--- src/rtl/uart_rx.sv ---
// uart_rx: 8-bit UART receiver, start/8 data LSB first/stop; define UART_RX_PARITY_EN for an odd parity bit.
module uart_rx #(
   parameter int CLKS_PER_BIT = 1
) (
   input  logic       clk,
   input  logic       rst,
   input  logic       serial_in,
   output logic [7:0] rx_data,
   output logic       rx_valid,
   output logic       parity_error,
   output logic       frame_error,
   output logic       rx_busy
);
   localparam logic [7:0] CPB  = 8'(CLKS_PER_BIT);
   localparam logic [7:0] HALF = 8'((CLKS_PER_BIT + 1) / 2);
`ifdef UART_RX_PARITY_EN
   typedef enum logic [2:0] {IDLE, START, DATA, PARITY, STOP, WAIT_IDLE} state_t;
   logic perr;
`else
   typedef enum logic [2:0] {IDLE, START, DATA, STOP, WAIT_IDLE} state_t;
   assign parity_error = 1'b0;
`endif
   state_t     state;
   logic       s1, s2;
   logic [7:0] cnt, sh;
   logic [2:0] idx;
   logic       tick;
   assign tick = cnt == CPB;
   always_ff @(posedge clk) begin
      if (rst) begin
         s1          <= 1'b1;
         s2          <= 1'b1;
         state       <= IDLE;
         cnt         <= '0;
         idx         <= '0;
         sh          <= '0;
         rx_data     <= '0;
         rx_valid    <= 1'b0;
         frame_error <= 1'b0;
         rx_busy     <= 1'b0;
`ifdef UART_RX_PARITY_EN
         perr         <= 1'b0;
         parity_error <= 1'b0;
`endif
      end else begin
         s1          <= serial_in;
         s2          <= s1;
         rx_valid    <= 1'b0;
         frame_error <= 1'b0;
`ifdef UART_RX_PARITY_EN
         parity_error <= 1'b0;
`endif
         case (state)
            IDLE: if (!s2) begin
               state   <= (CLKS_PER_BIT == 1) ? DATA : START;
               cnt     <= 8'd1;
               rx_busy <= 1'b1;
            end
            // mid-start-bit recheck rejects short glitches
            START: if (cnt == HALF) begin
               cnt     <= 8'd1;
               state   <= s2 ? IDLE : DATA;
               rx_busy <= !s2;
            end else cnt <= cnt + 8'd1;
            DATA: if (tick) begin
               cnt <= 8'd1;
               sh  <= {s2, sh[7:1]};
               idx <= idx + 3'd1;
`ifdef UART_RX_PARITY_EN
               if (idx == 3'd7) state <= PARITY;
`else
               if (idx == 3'd7) state <= STOP;
`endif
            end else cnt <= cnt + 8'd1;
`ifdef UART_RX_PARITY_EN
            PARITY: if (tick) begin
               cnt   <= 8'd1;
               perr  <= ~^{sh, s2};
               state <= STOP;
            end else cnt <= cnt + 8'd1;
`endif
            STOP: if (tick) begin
               cnt <= '0;
               if (s2) begin
                  rx_data  <= sh;
                  rx_valid <= 1'b1;
`ifdef UART_RX_PARITY_EN
                  parity_error <= perr;
`endif
                  state    <= IDLE;
                  rx_busy  <= 1'b0;
               end else begin
                  frame_error <= 1'b1;
                  state       <= WAIT_IDLE;
               end
            end else cnt <= cnt + 8'd1;
            WAIT_IDLE: if (s2) begin
               state   <= IDLE;
               rx_busy <= 1'b0;
            end
            default: begin
               state   <= IDLE;
               rx_busy <= 1'b0;
            end
         endcase
      end
   end
endmodule

--- config.mk ---
export PLATFORM = asap7
export DESIGN_NAME = uart_rx
export DESIGN_NICKNAME = d
export VERILOG_FILES = /design/src/rtl/uart_rx.sv
export SDC_FILE = /design/constraint.sdc
export NUM_CORES = 1
export LEC_CHECK = 0
export ABC_AREA = 1
export BUFFER_PORTS_ARGS = -buffer_cell BUFx2_ASAP7_75t_R
export CORE_MARGIN = 1.5
export CORE_UTILIZATION = 40
export CORNER = BC
export CTS_BUF_LIST = BUFx4_ASAP7_75t_R BUFx8_ASAP7_75t_R BUFx16f_ASAP7_75t_R
export DETAILED_ROUTE_END_ITERATION = 10
export PLACE_DENSITY = 0.56
export SLEW_MARGIN = 20
export SYNTH_ARGS = -nofsm -noshare
export SYNTH_HDL_FRONTEND = slang
export SYNTH_SLANG_ARGS = --single-unit
--- constraint.sdc ---
# times in ps, capacitances in fF
create_clock -name clk -period 290 [get_ports clk]
set_clock_uncertainty 20 [all_clocks]
set_input_delay 58 -clock clk [delete_from_list [all_inputs] [get_ports clk]]
set_output_delay 58 -clock clk [all_outputs]
set_load 2 [all_outputs]
==> parameters.txt, run 1 <==
Parameter                              Value

Detailed routing
  Total length of routed M3 wires    between 150 and 200 um
  Number of DRC violations after detailed routing    0
  Starting DRC count in detailed routing    36
  Final routed wire length divided by cell count    1.49 um
  Mean number of vias per cell    5.84
  M4 Wirelength    17 um
  M2 Wirelength    206 um
  Number of iterations in the first detailed-routing pass    2
  Count of vias placed by the detailed router    1,664
  Final Routed Wirelength    425 um
  Remaining antenna violation count    0

Yosys
  Ranking of synthesized cells by area    DFFHQNx1_ASAP7_75t_R, AOI21x1_ASAP7_75t_R, NAND2x1_ASAP7_75t_R
  Most repeated cell in the gate-level netlist after synthesis    DFFHQNx1_ASAP7_75t_R
  Fraction of synthesized cell area taken by the top area cell type    0.381
  Leading area contributor after synthesis    DFFHQNx1_ASAP7_75t_R
  Count of distinct cell types in the synthesized netlist    23
  Synthesized Nets    about 220
  Warning count from the yosys run    1
  Asr flop ratio synth    0
  Most used flip-flop cell after synthesis    DFFHQNx1_ASAP7_75t_R
  Synthesis-stage register bit count    35
  Number of standard cells after synthesis    215
  Total standard cell area after synthesis    26.8 sq um
  Ranking of synthesized cells by instance count    DFFHQNx1_ASAP7_75t_R, INVx1_ASAP7_75t_R, AOI21x1_ASAP7_75t_R, NAND2x1_ASAP7_75t_R, NOR2x1_ASAP7_75t_R
  Syn avg cell area    0.125 sq um
  Fraction of the yosys area taken by sequential cells    0.381

Placement
  Post-placement cell area    28.7 sq um
  Count of buffers from port buffering    13
  Final estimated routing congestion in global placement    0.505
  Detailed-placement wirelength estimate    307 um

Clock tree
  Clock latency of the later-clocked register in the worst-skew pair    a little over 40 ps
  Clock buffers created by TritonCTS    5
  Clock-pin slew on the worst setup and hold paths    17 ps
  CTS max path bufs    2
  Count of buffers added by post-CTS timing repair for setup    0
  CTS tree    done
  H-Tree Level Count    2
  # hold bufs at CTS    0
  Clock sinks    35
  Buffer cell driving the clock tree root    BUFx4_ASAP7_75t_R
  Resized Gates After CTS    0

Worst hold path
  Worst Hold End    s1$_SDFF_PP1_
  Path type of the worst min-delay path    input port to flop
  Number of instances on the worst hold path    2
  Origin of the worst min-delay path    serial_in

Critical path
  Slowest library cell on the worst path    DFFHQNx1_ASAP7_75t_R
  Startpoint of the worst register-to-register path    cnt[0]$_SDFFE_PP0P_
  Count of cells along the worst register-to-register path    7
  Dominant cell type by count on the critical path    NAND2x2_ASAP7_75t_R
  Longest individual stage delay on the worst path    about 50 ps
  Cells along the critical path    INVx2 > NAND2x2 > NOR2x2 > NAND2x2 > NAND2x1 > AO21x1 > NOR3x1
  R2R Setup Slk    89 ps
  Critical path type    flop to flop
  Category of the worst setup path capture point    flop
  Required time at the endpoint of the critical path    301 ps
  Maximum fanout along the worst path    6
  Type of element launching the critical path    flop
  Arrival time at the worst endpoint    212 ps
  End of the worst register-to-register path    cnt[1]$_SDFFE_PP0P_

Pwr
  Flop pwr share    0.377
  Part of the power in combinational logic    0.413
  IR Drop Worst-Case VDD    4.21 mV
  Switching power share of the total    0.418
  Net switching power of the design    0.249 mW
  Pleak    17.3 nW
  Internal portion of total power    0.346 mW
  Clock Power Share    0.210
  Pwr/cell area    20,100 nW/um^2

GRT
  Overall overflow remaining after global route    0
  GRT Util Overall    0.0437
  First-pass GRT wire length    710 um
  Number of global-route vias before repair    1,582
  Pin count of the biggest net entering global routing    19

Timing
  Slew of the pin with the lowest slew margin    ~83 ps
  Max-slew headroom    0.739
  Max frequency    around 5000 MHz
  Unrepaired setup endpoints after global routing    false
  Final setup violation count    0
  Worst hold slack    9.28 ps
  Max Slew Vio Count    0
  Total negative slack for setup checks    0 ps
  Fin crit share    0.693
  Number of hold-slack violations in the final timing report    0
  Final critical path time including I/O delays and setup    201 ps

Layout
  Share of cells above drive strength 1    0.247
  Relative area change from synthesis to final layout    10.1%
  Final core utilization    0.462
  Antenna cell count    0
  Net count, final    ~230
  Post-layout instance area    29.5 sq um

Floorplan
  Total core area    between 60 and 70 sq um
  Effective utilization at floorplan    0.420
  Total die area    ~130 sq um
  Number of placement rows    29
  Top Ports    15
  Y dimension of the die    11.2 um
  X dimension of the die    around 11 um

Status
  Status    complete, no violations

Flow run
  Number of maximum-capacitance constraint violations    0
final cells by class:
type	count	area, sq um
Clock inverter	2	0.131
Tap cell	58	1.69
Fill cell	371	34.3
Timing Repair Buffer	15	1.12
Tie cell	1	0.0437
Multi-Input combinational cell	137	14.2
Inverter	31	1.40
Clock buffer	6	0.685
Sequential cell	35	10.2
power by group through the flow:
stage / sequential [mW] / clock [mW] / combinational, mW
after detailed placement: 0.232 / 0 / 0.246
after CTS: 0.225 / 0.127 / 0.247
final: 0.224 / 0.125 / 0.245
after global routing: 0.225 / 0.134 / 0.258
after global placement: 0.232 / 0 / 0.246
after floorplan: 0.230 / 0 / 0.233
metrics by stage:
| stage | setup WS, ps | cells | power [mW] |
|---|---|---|---|
| floorplan | 91.4 | 215 | 0.463 |
| global placement | 82.1 | 277 | 0.478 |
| detailed placement | 82.0 | 277 | 0.478 |
| CTS | 87.8 | 285 | 0.599 |
| global route | 81.3 | 285 | 0.616 |
| finish | 89.0 | 285 | 0.595 |
worst max path at each step:
| stage | end | start | cells after the start | slack, ps |
|---|---|---|---|---|
| CTS | cnt[1]$_SDFFE_PP0P_ | cnt[0]$_SDFFE_PP0P_ | 7 | 88 |
| finish | cnt[1]$_SDFFE_PP0P_ | cnt[0]$_SDFFE_PP0P_ | 7 | 89 |
| global placement | cnt[7]$_SDFFE_PP0P_ | rst | 4 | 82 |
| global route | cnt[1]$_SDFFE_PP0P_ | cnt[0]$_SDFFE_PP0P_ | 7 | 81 |
| floorplan | rx_data[4]$_SDFFE_PP0P_ | cnt[0]$_SDFFE_PP0P_ | 8 | 91 |
| detailed placement | cnt[7]$_SDFFE_PP0P_ | rst | 4 | 82 |
sequential cells by signal, summed over array words and instances (netlist names):
name	cells
cnt	8
frame_error	1
idx	3
rx_busy	1
rx_data	8
rx_valid	1
s1	1
s2	1
sh	8
state	3
cells in the final DEF, fill, tap and decap left out, types with 5 or more instances in the layout:
cell type,count
NOR2x1_ASAP7_75t_R,18
AND2x2_ASAP7_75t_R,7
AOI21x1_ASAP7_75t_R,26
OR4x1_ASAP7_75t_R,10
OAI21x1_ASAP7_75t_R,9
NAND2x1_ASAP7_75t_R,18
INVx1_ASAP7_75t_R,28
BUFx4_ASAP7_75t_R,5
AO21x1_ASAP7_75t_R,11
DFFHQNx1_ASAP7_75t_R,35
BUFx2_ASAP7_75t_R,13
AND3x1_ASAP7_75t_R,10
OA21x2_ASAP7_75t_R,14
per-layer routing:
layer  GRT usage  share of wire  vias up
M2         0.101           0.48      896
M6             0              0        0
M3        0.0809           0.45       39
M7             0              0        -
M1             -              -      717
M4        0.0187          0.040       12
M5        0.0123          0.024        0
cell families (layout without fill, tap and decap cells):
kind of cell	Yosys count	in the layout	share of synthesized area
AO/OA/AOI/OAI	60	60	0.242
XOR/XNOR	3	3	0.0180
buffers and inverters	42	54	0.0865
flip-flops	35	35	0.381
other	1	1	0.00163
AND/OR/NAND/NOR	74	74	0.271
critical path: cells and delay by family, from the launching register on:
family / cells / cell delay, ps
simple gates: 5 / 71
flops: 1 / 50
compound gates: 1 / 36
buf+inv: 1 / 12
No activity file was read; power rests on OpenSTA's default activity.
==> inputs of run 2 (changes only) <==
- clock period: 290 -> 193 ps (I/O delays scaled with it)
==> run 2 against run 1 <==
  * Routed wire length grew 4.7%
  * Critical path depth shrank 3
  * Design area grew 5.0%
  * Die area is the same
  * Sequential power grew 48%
  * Fmax grew 6.8%
  * Highest routed layer unchanged
==> parameters.txt, run 2 (synthesis results as in run 1) <==
Parameter                              Value

Detailed routing
  Count of vias placed by the detailed router    1,749
  Final routed wire length divided by cell count    1.48 um
  Final Routed Wirelength    445 um
  Mean number of vias per cell    5.81
  Starting DRC count in detailed routing    17
  Number of DRC violations after detailed routing    0
  Number of iterations in the first detailed-routing pass    2
  Remaining antenna violation count    0

Timing
  Unrepaired setup endpoints after global routing    true
  Final critical path time including I/O delays and setup    188 ps
  Worst hold slack    1.14 ps
  Max Slew Vio Count    0
  Slack of the critical path    around 4.7 ps
  Max-slew headroom    0.801
  Slew of the pin with the lowest slew margin    about 64 ps
  Number of hold-slack violations in the final timing report    0
  Max frequency    5310 MHz
  Fin crit share    0.976
  Final setup violation count    0

Clock tree
  Buffer cell driving the clock tree root    BUFx4_ASAP7_75t_R
  Clock buffers created by TritonCTS    5
  Count of buffers added by post-CTS timing repair for setup    0
  H-Tree Level Count    2
  Clock latency of the later-clocked register in the worst-skew pair    41 ps
  Clock sinks    35
  Clock-pin slew on the worst setup and hold paths    17 ps
  CTS max path bufs    2
  CTS tree    done

Critical path
  Critical path depth in cells    4
  Type of element launching the critical path    flop
  Cells along the critical path    INVx1 > OR4x1 > NOR2x1 > OA21x2
  Critical path type    flop to flop
  Required time at the endpoint of the critical path    207 ps
  Category of the worst setup path capture point    flop
  Longest individual stage delay on the worst path    53 ps
  Count of cells along the worst register-to-register path    4
  Slowest library cell on the worst path    DFFHQNx1_ASAP7_75t_R
  Maximum fanout along the worst path    8
  Dominant delay contributor by cell family on the critical path    simple AND/OR/NAND/NOR gates
  Buf+Inv Stages, Crit Path    1
  Arrival time at the worst endpoint    202 ps

Floorplan
  Top Ports    15
  Total core area    63.8 sq um
  Number of placement rows    29
  Y dimension of the die    between 10 and 15 um
  Effective utilization at floorplan    0.420
  X dimension of the die    11.2 um
  Total die area    around 130 sq um

Placement
  Detailed-placement wirelength estimate    328 um
  Count of buffers from port buffering    13
  Cell count after placement    between 200 and 300
  Final estimated routing congestion in global placement    just over 0.5
  Setup Slack @ Placement    -0.350 ps

Flow run
  Number of maximum-capacitance constraint violations    0

Status
  Status    complete, no violations

Layout
  Net count, final    between 200 and 250
  Layout filler cell count    359
  Top library cells by usage in the layout, fill and taps aside    DFFHQNx1_ASAP7_75t_R, INVx1_ASAP7_75t_R, AOI21x1_ASAP7_75t_R, NOR2x1_ASAP7_75t_R, NAND2x1_ASAP7_75t_R
  Most frequent standard cell in the layout excluding fill and tap cells    DFFHQNx1_ASAP7_75t_R
  Leading registers by flop count    cnt (8), rx_data (8), sh (8)
  Combined area of the multi-input logic cells    14.3 sq um
  Relative area change from synthesis to final layout    15.6%
  Share of cells above drive strength 1    0.300
  Antenna cell count    0
  Final std cells w/o fill    301
  Sequential cell area    10.2 sq um

GRT
  First-pass GRT wire length    between 700 and 800 um
  Overall overflow remaining after global route    0
  Pin count of the biggest net entering global routing    18
  GRT Util Overall    0.0460
  Number of global-route vias before repair    roughly 1,600

Worst hold path
  Number of instances on the worst hold path    3
  Path type of the worst min-delay path    input port to flop

Pwr
  IR Drop Worst-Case VDD    ~5.8 mV
  Flop pwr share    0.360
  Clock Power Share    0.193
  Switching power share of the total    0.408
  Part of the power in combinational logic    0.447
  Internal portion of total power    0.548 mW
  Net switching power of the design    approximately 0.38 mW
  Pleak    18.9 nW
  Pwr/cell area    29,800 nW/um^2
-- run 2: cell type report --
cell class	count	share of cell area
tie	1	0.00141
tap	58	0.0546
multi-input combinational	138	0.463
timing repair buffer	31	0.0824
sequential	35	0.329
clock inverter	1	0.00188
clock buffer	6	0.0221
inverter	31	0.0456
-- run 2: final timing paths --
| kind | from | endpoint | slack (ps) |
|---|---|---|---|
| worst max register to register | state[2]$_SDFFE_PP0P_ | rx_data[6]$_SDFFE_PP0P_ | 5 |
| worst min-delay path | serial_in | s1$_SDFF_PP1_ | 1 |
| worst max-delay path | state[2]$_SDFFE_PP0P_ | rx_data[6]$_SDFFE_PP0P_ | 5 |
| worst min register to register | s1$_SDFF_PP1_ | s2$_SDFF_PP1_ | 11 |
-- run 2: timing repair --
| item | in CTS | in global routing |
|---|---|---|
| endpoints found under the hold margin | 2 | 0 |
| hold buffers | 2 | 0 |
| resized for setup | 0 | 2 |
| setup endpoints to repair | 0 | 14 |
-- run 2: tightest hold or removal path, delay by kind of cell --
kind	cells	cell delay, ps
AND/OR/NAND/NOR	1	15
buffers and inverters	2	22
-- run 2: routing by layer --
layer  routed length (um)  track usage
M3                    206       0.0853
M2                    206        0.107
M4                     21       0.0181
M7                      0            0
M5                     11       0.0137
M6                      0            0
-- run 2: power by group through the flow --
stage               combinational, mW  clock, mW  sequential (mW)
floorplan                       0.351          0            0.345
global placement                0.413          0            0.343
detailed placement              0.412          0            0.343
CTS                             0.414      0.181            0.333
global route                    0.437      0.189            0.333
finish                          0.414      0.178            0.332
-- run 2: through the flow --
step / area (sq um) / util / setup TNS (ps) / power [mW]
global placement: 30.0 / 0.470 / 0 / 0.756
detailed placement: 30.0 / 0.470 / -0.397 / 0.755
finish: 31.0 / 0.485 / 0 / 0.925
global route: 31.0 / 0.485 / -11.7 / 0.960
CTS: 30.9 / 0.483 / 0 / 0.928
floorplan: 26.8 / - / -4.37 / 0.696
==> inputs of run 3 (changes only) <==
- clock period: 193 -> 198 ps (I/O delays scaled with it)
==> run 3 against run 2 <==
  * Core utilization decreased by 0.37 points
  * Sequential power decreased by 3%
  * Sequential share of layout area increased by 0.25 points
  * First-iteration DRC count increased to 2.9 times the previous value
  * Critical path type unchanged
  * Largest cell class unchanged
==> parameters.txt, run 3 (synthesis results as in run 1) <==
Parameter                              Value

Detailed routing
  Final Routed Wirelength    447 um
  Number of iterations in the first detailed-routing pass    3
  Mean number of vias per cell    5.68
  Starting DRC count in detailed routing    50
  M2 Wirelength    207 um
  Total length of routed M3 wires    ~210 um
  Remaining antenna violation count    0
  Count of vias placed by the detailed router    1,703
  Final routed wire length divided by cell count    1.49 um
  Number of DRC violations after detailed routing    0
  M4 Wirelength    16 um

Placement
  Count of buffers from port buffering    13
  Cell count after placement    290
  Detailed-placement wirelength estimate    329 um
  Final estimated routing congestion in global placement    0.525

Floorplan
  Effective utilization at floorplan    0.420
  Total die area    125 sq um
  Top Ports    15
  Number of placement rows    29
  Y dimension of the die    11.2 um
  Total core area    63.8 sq um
  X dimension of the die    11.2 um

Layout
  Share of cells above drive strength 1    0.298
  Leading registers by flop count    cnt (8), rx_data (8), sh (8)
  Final core utilization    0.482
  Net count, final    244
  Top library cells by usage in the layout, fill and taps aside    DFFHQNx1_ASAP7_75t_R, INVx1_ASAP7_75t_R, AOI21x1_ASAP7_75t_R, NAND2x1_ASAP7_75t_R, NOR2x1_ASAP7_75t_R
  Antenna cell count    0
  Most frequent standard cell in the layout excluding fill and tap cells    DFFHQNx1_ASAP7_75t_R
  Relative area change from synthesis to final layout    14.7%
  Final std cells w/o fill    300

Clock tree
  CTS max path bufs    2
  Clock-pin slew on the worst setup and hold paths    17 ps
  H-Tree Level Count    2
  Count of buffers added by post-CTS timing repair for setup    0
  CTS tree    done
  Buffer cell driving the clock tree root    BUFx4_ASAP7_75t_R
  Clock latency of the later-clocked register in the worst-skew pair    about 42 ps
  Clock buffers created by TritonCTS    5
  Clock sinks    35

GRT
  Number of global-route vias before repair    between 1,500 and 2,000
  Overall overflow remaining after global route    0
  GRT Util Overall    0.0471
  Pin count of the biggest net entering global routing    18
  First-pass GRT wire length    ~760 um

Timing
  Final critical path time including I/O delays and setup    191 ps
  Final setup violation count    0
  Max Slew Vio Count    0
  Worst hold slack    about 1.8 ps
  Total negative slack for setup checks    0 ps
  Unrepaired setup endpoints after global routing    false
  Max frequency    5230 MHz
  Max-slew headroom    0.807
  Slew of the pin with the lowest slew margin    61.6 ps
  Number of hold-slack violations in the final timing report    0
  Fin crit share    0.965

Pwr
  Pwr/cell area    around 29,000 nW/um^2
  IR Drop Worst-Case VDD    5.66 mV
  Pleak    18.8 nW

Critical path
  Maximum fanout along the worst path    17
  Arrival time at the worst endpoint    206 ps
  Required time at the endpoint of the critical path    213 ps
  Type of element launching the critical path    flop
  Category of the worst setup path capture point    flop
  Critical path type    flop to flop

Flow run
  Number of maximum-capacitance constraint violations    0

Status
  Status    complete, no violations

Worst hold path
  Path type of the worst min-delay path    input port to flop
run 3: cell count changes in the layout (fill, tap and decap cells not counted), sizes merged:
cell / before / now
NOR2: 22 / 21
BUF: 37 / 36
INV: 32 / 33
run 3: metrics by stage:
stage                     instance area [sq um]  power [mW]  setup WS (ps)
after floorplan                            26.8       0.678          0.634
after global placement                     29.8       0.729           6.01
after detailed placement                   29.8       0.729           5.63
after CTS                                  30.7       0.900           2.26
after global routing                       30.7       0.927           1.20
final                                      30.7       0.892           6.87
run 3: final cells by class:
cell class                      count  area (sq um)
Fill cell                         362          33.1
Multi-Input combinational cell    137          14.2
Sequential cell                    35          10.2
Timing Repair Buffer               30          2.41
Tap cell                           58          1.69
Inverter                           31          1.40
Clock buffer                        6         0.612
Clock inverter                      2         0.146
Tie cell                            1        0.0437
run 3: final timing paths:
path / start / end / slack [ps] / cells after the start
hold / removal: serial_in / s1$_SDFF_PP1_ / 2 / 3
hold reg to reg: s1$_SDFF_PP1_ / s2$_SDFF_PP1_ / 11 / 1
setup reg to reg: cnt[1]$_SDFFE_PP0P_ / rx_data[7]$_SDFFE_PP0P_ / 7 / 6
setup / recovery: cnt[1]$_SDFFE_PP0P_ / rx_data[7]$_SDFFE_PP0P_ / 7 / 6
run 3: metal layers:
metal  part of all wire  global-route usage  vias up
M7                    0                   0        -
M6                    0                   0        0
M5                0.027              0.0143        0
M4                0.036              0.0174       14
M3                 0.47              0.0878       32
M2                 0.46               0.110      910
M1                    -                   -      747
run 3: where the power goes:
| part | internal, mW | switching [mW] |
|---|---|---|
| logic | 0.137 | 0.258 |
| registers | 0.304 | 0.0187 |
| clock network | 0.0777 | 0.0962 |
| total | 0.519 | 0.373 |
run 3: repair_timing:
| item | in CTS | in global routing |
|---|---|---|
| resized for setup | 0 | 1 |
| endpoints found under the setup margin | 0 | 4 |
| hold buffers | 2 | 0 |
| endpoints found under the hold margin | 3 | 0 |
run 3: critical path, cell delays in order, from the launching register on:
cell                  delay (ps)
DFFHQNx1_ASAP7_75t_R          49
NAND2x2_ASAP7_75t_R           17
NOR2x2_ASAP7_75t_R            12
NAND2x2_ASAP7_75t_R           19
NOR2x2_ASAP7_75t_R            29
AOI21x1_ASAP7_75t_R           14
OA21x2_ASAP7_75t_R            17
